===== src/rtl/priority_encoder_n.sv =====
// Registered N-to-W priority encoder with a one-stage valid/ready output register.
// Fixed priority (lowest index wins) or round-robin grant, plus empty and multi-hot flags.
module priority_encoder_n #(
  parameter int unsigned N       = 32,
  parameter int unsigned W       = 5,
  parameter int unsigned RR_MODE = 0
) (
  input  logic         clock,
  input  logic         clear,
  input  logic         in_valid,
  output logic         in_ready,
  input  logic [N-1:0] data,
  output logic         out_valid,
  input  logic         out_ready,
  output logic [W-1:0] code,
  output logic         none,
  output logic         multi
);

  logic         out_valid_q, out_valid_d;
  logic [W-1:0] code_q, code_d;
  logic         none_q, none_d;
  logic         multi_q, multi_d;
  logic [W-1:0] ptr_q, ptr_d;

  logic         accept;
  logic [N-1:0] mask_hi;
  logic [N-1:0] masked;
  logic [W-1:0] grant;
  logic [W-1:0] ptr_next;
  logic         none_c;
  logic         multi_c;

  function automatic logic [W-1:0] lowest_set(input logic [N-1:0] v);
    logic [W-1:0] idx;
    idx = '0;
    for (int i = int'(N) - 1; i >= 0; i--) begin
      if (v[i]) idx = W'(i);
    end
    return idx;
  endfunction

  assign in_ready = !out_valid_q || out_ready;
  assign accept   = in_valid && in_ready;

  // Round-robin searches [ptr, N-1] first and falls back to the whole vector, which is
  // the same grant as a search over the doubled vector starting at ptr.
  always_comb begin
    mask_hi = '0;
    for (int i = 0; i < int'(N); i++) begin
      mask_hi[i] = (RR_MODE != 0) && (i >= int'(ptr_q));
    end
  end

  assign masked  = data & mask_hi;
  assign grant   = (|masked) ? lowest_set(masked) : lowest_set(data);
  assign none_c  = ~|data;
  assign multi_c = |(data & (data - {{(N-1){1'b0}}, 1'b1}));

  // Wrap at N, not 2^W, so non-power-of-two widths never point past the last request.
  assign ptr_next = (grant == W'(N - 1)) ? '0 : grant + 1'b1;

  always_comb begin
    out_valid_d = out_valid_q;
    code_d      = code_q;
    none_d      = none_q;
    multi_d     = multi_q;
    ptr_d       = ptr_q;
    if (accept) begin
      out_valid_d = 1'b1;
      code_d      = grant;
      none_d      = none_c;
      multi_d     = multi_c;
      if ((RR_MODE != 0) && !none_c) ptr_d = ptr_next;
    end else if (out_ready) begin
      out_valid_d = 1'b0;
    end
  end

  always_ff @(posedge clock or posedge clear) begin
    if (clear) begin
      out_valid_q <= 1'b0;
      code_q      <= '0;
      none_q      <= 1'b0;
      multi_q     <= 1'b0;
      ptr_q       <= '0;
    end else begin
      out_valid_q <= out_valid_d;
      code_q      <= code_d;
      none_q      <= none_d;
      multi_q     <= multi_d;
      ptr_q       <= ptr_d;
    end
  end

  assign out_valid = out_valid_q;
  assign code      = code_q;
  assign none      = none_q;
  assign multi     = multi_q;

endmodule


===== config.mk =====
export PLATFORM = asap7
export DESIGN_NAME = priority_encoder_n
export DESIGN_NICKNAME = d
export VERILOG_FILES = /design/src/rtl/priority_encoder_n.sv
export SDC_FILE = /design/constraint.sdc
export NUM_CORES = 1
export LEC_CHECK = 0
export BUFFER_PORTS_ARGS = -buffer_cell BUFx4_ASAP7_75t_R
export CELL_PAD_IN_SITES_DETAIL_PLACEMENT = 1
export CELL_PAD_IN_SITES_GLOBAL_PLACEMENT = 1
export CORE_MARGIN = 0.5
export CORE_UTILIZATION = 34
export CORNER = WC
export DETAILED_ROUTE_END_ITERATION = 16
export PLACE_DENSITY_LB_ADDON = 0.1
export REMOVE_ABC_BUFFERS = 1
export SKIP_CTS_REPAIR_TIMING = 1
export SYNTH_ARGS = -nofsm -noshare
export SYNTH_HDL_FRONTEND = slang
export SYNTH_SLANG_ARGS = --single-unit

===== constraint.sdc =====
# times in ps, capacitances in fF
create_clock -name clock -period 440 [get_ports clock]
set_input_delay 44 -clock clock [delete_from_list [all_inputs] [get_ports clock]]
set_output_delay 44 -clock clock [all_outputs]
set_load 0.5 [all_outputs]

# After elaboration in Yosys (flattened, before gate mapping)
# Cells that the tools add are included.
# totals
reg_bits,8
out_inout_bits,9
word_cells,47
# classes
addsub,1
n_mux,34
bitwise,1
n_reduce_logical,7
# ops
cell,count
5-bit two-way mux,32
32-bit OR reduction,2
32-bit AND,1
"32-bit by 1-bit subtractor with 32-bit output, second input constant",1
1-bit zero test,2
1-bit two-way mux,2
2-bit nonzero test,1
1-bit logical AND,1
1-bit logical OR,1

# Longest topological paths before layout
# Gate-level depths: netlist of the first run.
# depth
word_depth,32
mapped_depth,8

# Worst setup path before layout of the first run
# OpenSTA, ideal clock, no wires.
# synth_timing
path_type,input -> register
from,input port data[0]
to,register multi_q (netlist: multi)
setup_ps,12.2
arrival_ps,467.8
required_ps,427.8
slack_ps,-39.9
stages,8
path_cell_list,OR4x2 > OR3x1 > OR2x2 > OR3x1 > OR3x1 > OA21x2 > OR5x1 > OA22x2
# synth_via
elab_chain_len,3
# synth_rtl
item,line,rtl
"start, declared",12,"input logic [N-1:0] data,"
32-bit by 1-bit subtractor with 32-bit output,58,"assign multi_c = |(data & (data - {{(N-1){1'b0}}, 1'b1}));"
32-bit AND (*),58,
32-bit OR reduction (*),58,
"end signal, assigned",91,multi_q <= multi_d;
"end, declared",23,"logic multi_q, multi_d;"
# Every way passes the cells marked *; elsewhere a longest branch is shown, timed or not.
# A chain may end at the register's enable or synchronous reset.

# Final worst setup path of the first run
# layout_timing
from,input port data[4]
to,register multi_q (netlist: multi)
# Same word-level chain as after synthesis.

==> results of run 1 <==
## through the flow
| step | hold WS [ps] | power [mW] | worst slack [ps] | utilization, % | instance area (um2) |
|---|---|---|---|---|---|
| 6_report | 22.3 | 0.0532 | 3.67 | 54.0 | 24.8 |
| 5_1_grt | 22.0 | 0.0552 | 0.988 | 54.0 | 24.8 |
| 4_1_cts | 22.2 | 0.0530 | -17.0 | 53.2 | 24.4 |
| 3_5_place_dp | 83.8 | 0.0421 | -76.2 | 52.7 | 24.2 |
| 3_3_place_gp | 83.7 | 0.0417 | -74.3 | 52.7 | 24.2 |
| 2_1_floorplan | 42.0 | 0.0257 | -39.9 | - | 16.1 |
## worst reg2reg max path: stages (launching register included)
cell	delay, ps
DFFASRHQNx1	89
OR2x2	45
NAND2x1	21
BUFx2	51
OR3x1	51
INVx1	14
AO21x1	27
## sequential cells by signal, indices dropped and copies added (netlist names)
| signal | count |
|---|---|
| out_valid | 1 |
| none | 1 |
| code | 5 |
| multi | 1 |
## power by group through the flow
stage | Clock (mW) | Sequential, mW | Combinational (mW)
final | 0.0109 | 0.0128 | 0.0295
after global routing | 0.0116 | 0.0129 | 0.0307
after detailed placement | 0 | 0.0131 | 0.0290
after CTS | 0.0110 | 0.0128 | 0.0291
after floorplan | 0 | 0.0130 | 0.0126
after global placement | 0 | 0.0131 | 0.0286
## cell usage after synthesis, types with 2 or more instances
| cell type | number |
|---|---|
| OA21x2 | 15 |
| OR2x4 | 2 |
| OA211x2 | 2 |
| NOR2x1 | 13 |
| DFFASRHQNx1 | 8 |
| OR3x1 | 16 |
| OR4x2 | 3 |
| INVx1 | 27 |
| NAND2x1 | 3 |
| OR2x2 | 12 |
| AO21x1 | 18 |
| AOI21x1 | 2 |
| OA22x2 | 2 |
| AO221x1 | 3 |
| AOI211x1 | 2 |
| OR4x1 | 5 |
| OR5x1 | 3 |
| MAJx2 | 3 |
| BUFx2 | 2 |
| AO22x1 | 4 |
## cell families after synthesis
| logic type | share of synthesized area (%) |
|---|---|
| AOI/OAI and AO/OA | 35.4 |
| adders and majority gates | 2.44 |
| DFF | 18.8 |
| and+or+nand+nor | 33.9 |
| other | 0.271 |
| buffers and inverters | 9.13 |
## layout by cell type, fill, tap and decap left out, types with 3 or more instances in the layout
cell type,n
BUFx4f,10
BUFx2,33
OR4x2,3
INVx1,27
AO221x1,3
DFFASRHQNx1,8
OR2x2,12
OR3x1,16
OR5x1,3
NOR2x1,13
OA21x2,15
BUFx4,32
AO22x1,4
NAND2x1,3
TIEHIx1,8
OR4x1,5
AO21x1,18
MAJx2,3
## metal layers
metal,up-vias,share of wire [%]
M7,-,0
M3,82,56
M2,904,34
M4,33,5.9
M6,0,0
M1,702,-
M5,0,3.7
## area by class of cell
type / instances / area, um2 / share of cell area, %
timing repair buffer: 75 / 7.00 / 28.2
clock buffer: 3 / 0.219 / 0.881
tap: 50 / 1.46 / 5.88
inverter: 27 / 1.18 / 4.76
multi-input combinational: 114 / 11.6 / 46.7
sequential: 8 / 3.03 / 12.2
tie: 8 / 0.350 / 1.41
## how the worst max path moves through the flow
| stage | from | to | slack, ps | depth (start not counted) |
|---|---|---|---|---|
| after floorplan | data[0] | multi | -40 | 8 |
| after global placement | data[0] | multi | -74 | 9 |
| after detailed placement | data[0] | multi | -76 | 9 |
| after CTS | data[0] | multi | -17 | 9 |
| after global routing | data[4] | multi | 1 | 9 |
| final | data[4] | multi | 4 | 9 |
==> impl_metrics.toml, run 1 <==
[sta]
hold_viol_final = 0
slew_violations = 0
grt_setup_unrepaired = "false"
slew_headroom_pct = 66.6
tightestPinTransition_ps = 107
fmax_mhz = 2290
skew_ps = 3.70
fin_setup_tns_ps = 0
setup-violations-final = 0
min_period_ps = 436
min_period_over_period_pct = 99.2

[logic_synthesis]
ys_ff_latch = 8
synth_top_area_share_pct = 18.8
synth_top_cell_by_area = "DFFASRHQNx1"
ys_async_sr_fraction_pct = 100
synth_seq_area_share_pct = 18.8
synth_warnings = 1
netlist_instances = 153
synthTopCellsByArea = "DFFASRHQNx1 19%, AO21x1 9.8%, OA21x2 9.5%"
syn_area_um2 = 16.1
syn_area_per_cell_um2 = 0.105
synth.distinct_cells = 28
synth_ff_type = "DFFASRHQNx1"

[critical_path]
critPathArrivalTime_ps = 484
cp_max_fo = 4
rrSetupSlack_ps = 116
setup.worst_path.start_class = "input port"
cp.buffers_inverters = 1
crit_type = "input port to flip-flop"
r2r-end = "code[0]"
cp_slowest_stage_delay_ps = 72
worstSetupEndpointType = "flip-flop"
slowest_stage = "OR4x2"
reg2reg_from = "out_valid"
crit_chain = "BUFx6f, OR4x2, OR3x1, OR4x2, OA21x2, OA22x2, OR2x2, OR5x1, OA22x2"
cpLargestDelayFamily = "simple AND/OR/NAND/NOR gates"
required_ps = 488
r2r_cells = 6

[place]
dpl.hpwl_um = 408
numPortBuffers = 44
place_congestion = 0.498
dp.cells = 280

[global_route]
grt_max_degree = 11
grtUsagem3_pct = 23.9
track_usage_pct = 9.79
grt_pass1_wl_um = 741
overflow = 0
grt_pass1_vias = 1782
top_usage_layer = "M3"
m2_usage_pct = 18.0
use_m4_pct = 1.75

[die]
coreArea_um2 = 45.9
initial_core_util_pct = 35.1
rows = 25
die_w_um = 7.89
die_h_um = 7.89
dieArea_um2 = 62.2
io_pins = 45

[flow_run]
maxCapViolCount = 0

[clock_network]
root_buffer = "BUFx2"
cts_tree = "done"
cts_sinks = 8
path_clk_slew_ps = 24
clkLatencyLatePin_ps = 55
clk_path_buf_depth = 2
htreeDepth = 1
cts-buffers-inserted = 3

[drt]
m4WireLength_um = 27
dr_total_vias = 1721
via_per_inst = 6.04
m3_length_um = 257
drt_iter0_markers = 25
post_drt_wl_per_cell_um = 1.61
drc = 0
postRouteAntennaNets = 0
wl_m2_um = 157
drt-total-wl_um = 460
dr.pass1.iters = 4

[pwr]
pwr-share-comb_pct = 55.4
internal_power_mw = 0.0347
p_sw_mw = 0.0182
power_density_mw_per_mm2 = 2140
pwr-share-seq_pct = 24.1
clockPowerShare_pct = 20.5
vdd_drop_max_v = 0.000376
switching_share_pct = 34.3
static-leakage-power_nw = 287

[finish]
layout.nets = 273
drive_gt1_share_pct = 50.6
n_fill_cell = 386
layout.cells.non_filler = 285
diodes = 0
area_growth_pct = 53.9

[hold_path]
hold_class = "input port to async pin"

[status]
status = "completed"
Note: power is estimated with default switching activity, not from simulation.
==> inputs of run 2 (changes only) <==
==> constraint.sdc (replaced) <==
# times in ps, capacitances in fF
create_clock -name clock -period 440 [get_ports clock]
set_input_delay 22 -clock clock [delete_from_list [all_inputs] [get_ports clock]]
set_output_delay 22 -clock clock [all_outputs]
set_load 10 [all_outputs]
==> impl_metrics.toml, run 2 (same netlist as run 1, synthesis figures left out) <==
[status]
status = "completed"

[critical_path]
cp-startpoint = "data[4]"
setup.worst_path.start_class = "input port"
worstSetupEndpointType = "flip-flop"
r2r_cells = 6
required_ps = 487
cp-endpoint = "multi"
crit_type = "input port to flip-flop"
rrSetupSlack_ps = 110
cp_max_fo = 4
reg2reg_from = "out_valid"
critPathArrivalTime_ps = 482
r2r-end = "code[0]"

[sta]
tightestPinTransition_ps = 109
setup-violations-final = 0
hold_viol_final = 0
grt_setup_unrepaired = "false"
slew_headroom_pct = 66.0
skew_ps = 2.89
min_period_over_period_pct = 98.8
fmax_mhz = 2300
slew_violations = 0
worst_slack_ps = 5.44
min_period_ps = 435

[place]
dp_slack_ps = -58.3
dpl.hpwl_um = 411
place_congestion = 0.504
numPortBuffers = 44
dp.cells = 275

[global_route]
grt_pass1_wl_um = 747
track_usage_pct = 9.77
grt_pass1_vias = 1777
grt_max_degree = 11
overflow = 0

[die]
coreArea_um2 = 45.9
rows = 25
die_w_um = 7.89
dieArea_um2 = 62.2
die_h_um = 7.89
initial_core_util_pct = 35.1
io_pins = 45

[drt]
drt_iter0_markers = 30
via_per_inst = 6.14
dr_total_vias = 1708
post_drt_wl_per_cell_um = 1.67
postRouteAntennaNets = 0
drt-total-wl_um = 465
drc = 0
dr.pass1.iters = 3

[hold_path]
hold_class = "input port to async pin"

[finish]
area_growth_pct = 49.3
largest_register_ffs = 5
diodes = 0
layout.nets = 266
layout.cells.non_filler = 278
final_common_cell = "BUFx4"
layout_common_cells = "44 x BUFx4, 27 x INVx1, 26 x BUFx2"
n_fill_cell = 381
seq_area_um2 = 3.03
drive_gt1_share_pct = 49.1
multi_input_area_um2 = 11.6

[clock_network]
root_buffer = "BUFx2"
path_clk_slew_ps = 24
clkLatencyLatePin_ps = 55
clk_path_buf_depth = 2
cts_sinks = 8
htreeDepth = 1
cts-buffers-inserted = 3
cts_tree = "done"

[flow_run]
maxCapViolCount = 0

[pwr]
static-leakage-power_nw = 274
power_density_mw_per_mm2 = 2340
vdd_drop_max_v = 0.000515
-- run 2: critical path, stage by stage --
cell    delay (ps)
BUFx4           35
OR4x2           73
OR3x1           61
OR4x2           70
OA21x2          39
OA22x2          38
OR2x2           34
OR5x1           66
OA22x2          43
-- run 2: layout make-up --
type                    count  share of cell area, %
well taps                  50                   6.06
repair buffers             68                   26.0
inverters                  27                   4.91
clock buffers               3                  0.909
multi-input cells         114                   48.1
tie cells                   8                   1.45
flip-flops and latches      8                   12.6
-- run 2: routing by layer --
layer  vias to the layer above  track usage [%]  routed length [um]  part of all wire (%)
M4                          30             1.68                  24                   5.2
M7                           -                0                   0                     0
M1                         688                -                   -                     -
M3                          75             23.7                 254                    55
M2                         915             18.2                 165                    35
M5                           0             2.80                  20                   4.3
M6                           0                0                   0                     0
-- run 2: where the power goes --
part | switching [mW] | total (mW) | internal [mW]
sequential | 0.000388 | 0.0128 | 0.0124
combinational | 0.0159 | 0.0324 | 0.0162
clock | 0.00569 | 0.0111 | 0.00542
-- run 2: how the worst min path moves through the flow --
stage	from	to	slack (ps)	cells after the start
final	clear	code[2]	0.7	2
after global routing	clear	out_valid	3	2
after detailed placement	clear	code[4]	67	2
after floorplan	clear	code[0]	20	1
after CTS	clear	code[2]	1	2
after global placement	clear	code[3]	65	2
-- run 2: metrics by stage --
| step | utilization, % | instance area, um2 | hold slack, ps | total power, mW | TNS, ps |
|---|---|---|---|---|---|
| after floorplan | - | 16.1 | 20.0 | 0.0294 | -18.5 |
| after global placement | 51.9 | 23.8 | 65.3 | 0.0450 | -52.3 |
| after detailed placement | 51.9 | 23.8 | 67.5 | 0.0455 | -58.3 |
| after CTS | 52.4 | 24.1 | 1.30 | 0.0566 | 0 |
| after global routing | 52.4 | 24.1 | 2.80 | 0.0583 | 0 |
| final | 52.4 | 24.1 | 0.672 | 0.0564 | 0 |
==> inputs of run 3 (changes only) <==
- PLACE_DENSITY: unset -> 0.89
- PLACE_DENSITY_LB_ADDON: 0.1 -> unset
==> impl_metrics.toml, run 3 (same netlist as run 1, synthesis figures left out) <==
[sta]
fin_setup_tns_ps = 0
slew_violations = 0
skew_ps = 4.24
setup-violations-final = 0
min_period_over_period_pct = 99.0
grt_setup_unrepaired = "false"
fmax_mhz = 2290
min_period_ps = 436
slew_headroom_pct = 67.0
worst_slack_ps = 4.26
hold_viol_final = 4
tightestPinTransition_ps = 106
hold_ws_ps = -1.84

[place]
numPortBuffers = 44
dpl.hpwl_um = 390
place_congestion = 0.498
dp_slack_ps = -60.1

[critical_path]
required_ps = 489
worstSetupEndpointType = "flip-flop"
cp_max_fo = 4
slowest_stage = "OR5x1"
critPathArrivalTime_ps = 485
setup.worst_path.start_class = "input port"
crit_chain = "BUFx4, OR4x2, OR3x1, OR2x2, BUFx3, AO21x1, OR5x1, OR5x1, OA22x2"
cp_common_cell = "OR5x1"
rrSetupSlack_ps = 106
crit_type = "input port to flip-flop"
cp_slowest_stage_delay_ps = 76

[drt]
dr_total_vias = 1726
postRouteAntennaNets = 0
via_per_inst = 6.21
post_drt_wl_per_cell_um = 1.59
drt-total-wl_um = 441
drt_iter0_markers = 10
dr.pass1.iters = 4
drc = 0

[clock_network]
cts-buffers-inserted = 3
path_clk_slew_ps = 25
clkLatencyLatePin_ps = 56
cts_sinks = 8
htreeDepth = 1
cts_tree = "done"
clk_path_buf_depth = 2
root_buffer = "BUFx2"

[global_route]
grt_pass1_vias = 1673
track_usage_pct = 9.44
overflow = 0
grt_max_degree = 9
grt_pass1_wl_um = 720

[pwr]
pwr-share-comb_pct = 57.4
power_density_mw_per_mm2 = 2330
internal_power_mw = 0.0341
pwr-share-seq_pct = 22.8
p_sw_mw = 0.0217
static-leakage-power_nw = 274
switching_share_pct = 38.7
clockPowerShare_pct = 19.8
vdd_drop_max_v = 0.000424

[die]
initial_core_util_pct = 35.1
io_pins = 45
rows = 25
die_h_um = 7.89
coreArea_um2 = 45.9
dieArea_um2 = 62.2
die_w_um = 7.89

[status]
status = "finished with violations"
violations = "negative hold slack"

[finish]
final_common_cell = "BUFx4"
area_growth_pct = 49.3
n_fill_cell = 372
drive_gt1_share_pct = 49.1
layout_common_cells = "44 x BUFx4, 27 x INVx1, 26 x BUFx2"
largest_register_ffs = 5
layout.nets = 266
diodes = 0
final_util_pct = 52.4

[hold_path]
hold_class = "input port to async pin"

[flow_run]
maxCapViolCount = 0
run 3: cell counts in the layout (fill, tap and decap cells not counted):
Identical to the previous run, type by type.
run 3: layout make-up:
cell class	count	area [um2]	area share [%]
tap	50	1.46	6.06
multi-input combinational	114	11.6	48.1
timing repair buffer	68	6.25	26.0
tie	8	0.350	1.45
clock buffer	3	0.219	0.909
inverter	27	1.18	4.91
sequential	8	3.03	12.6
run 3: per-stage QoR:
step                hold slack (ps)  std cells  total power, mW  cell area, um2
floorplan                      20.0        157           0.0294            16.1
finish                        -1.84        278           0.0561            24.1
global route                  0.578        278           0.0582            24.1
global placement               65.6        275           0.0448            23.8
detailed placement             66.9        275           0.0452            23.8
CTS                          -0.602        278           0.0562            24.1
run 3: final timing paths:
path                                 from   endpoint  depth (start not counted)
worst max-delay path              data[7]      multi                          9
worst min-delay path                clear      multi                          2
worst max register to register  out_valid      multi                          5
worst min register to register    code[1]    code[1]                          1
max in group asynchronous           clear    code[3]                          2
min in group clock               in_valid  out_valid                          3
run 3: power groups by stage:
stage                     clock (mW)  sequential [mW]  combinational [mW]
final                         0.0111           0.0128              0.0322
after global routing          0.0118           0.0128              0.0336
after CTS                     0.0112           0.0128              0.0322
after detailed placement           0           0.0131              0.0322
after global placement             0           0.0130              0.0318
after floorplan                    0           0.0130              0.0164
run 3: worst max-delay path: cells and delay by family:
kind | cells | cell delay [ps]
compound gates | 2 | 75
buf+inv | 2 | 68
simple gates | 5 | 319
run 3: per-layer routing:
| layer | GRT usage, % | wire length [um] | vias to the layer above |
|---|---|---|---|
| M4 | 1.89 | 37 | 29 |
| M5 | 2.80 | 15 | 0 |
| M2 | 18.9 | 158 | 906 |
| M7 | 0 | 0 | - |
| M3 | 21.5 | 229 | 103 |
| M6 | 0 | 0 | 0 |
| M1 | - | - | 688 |
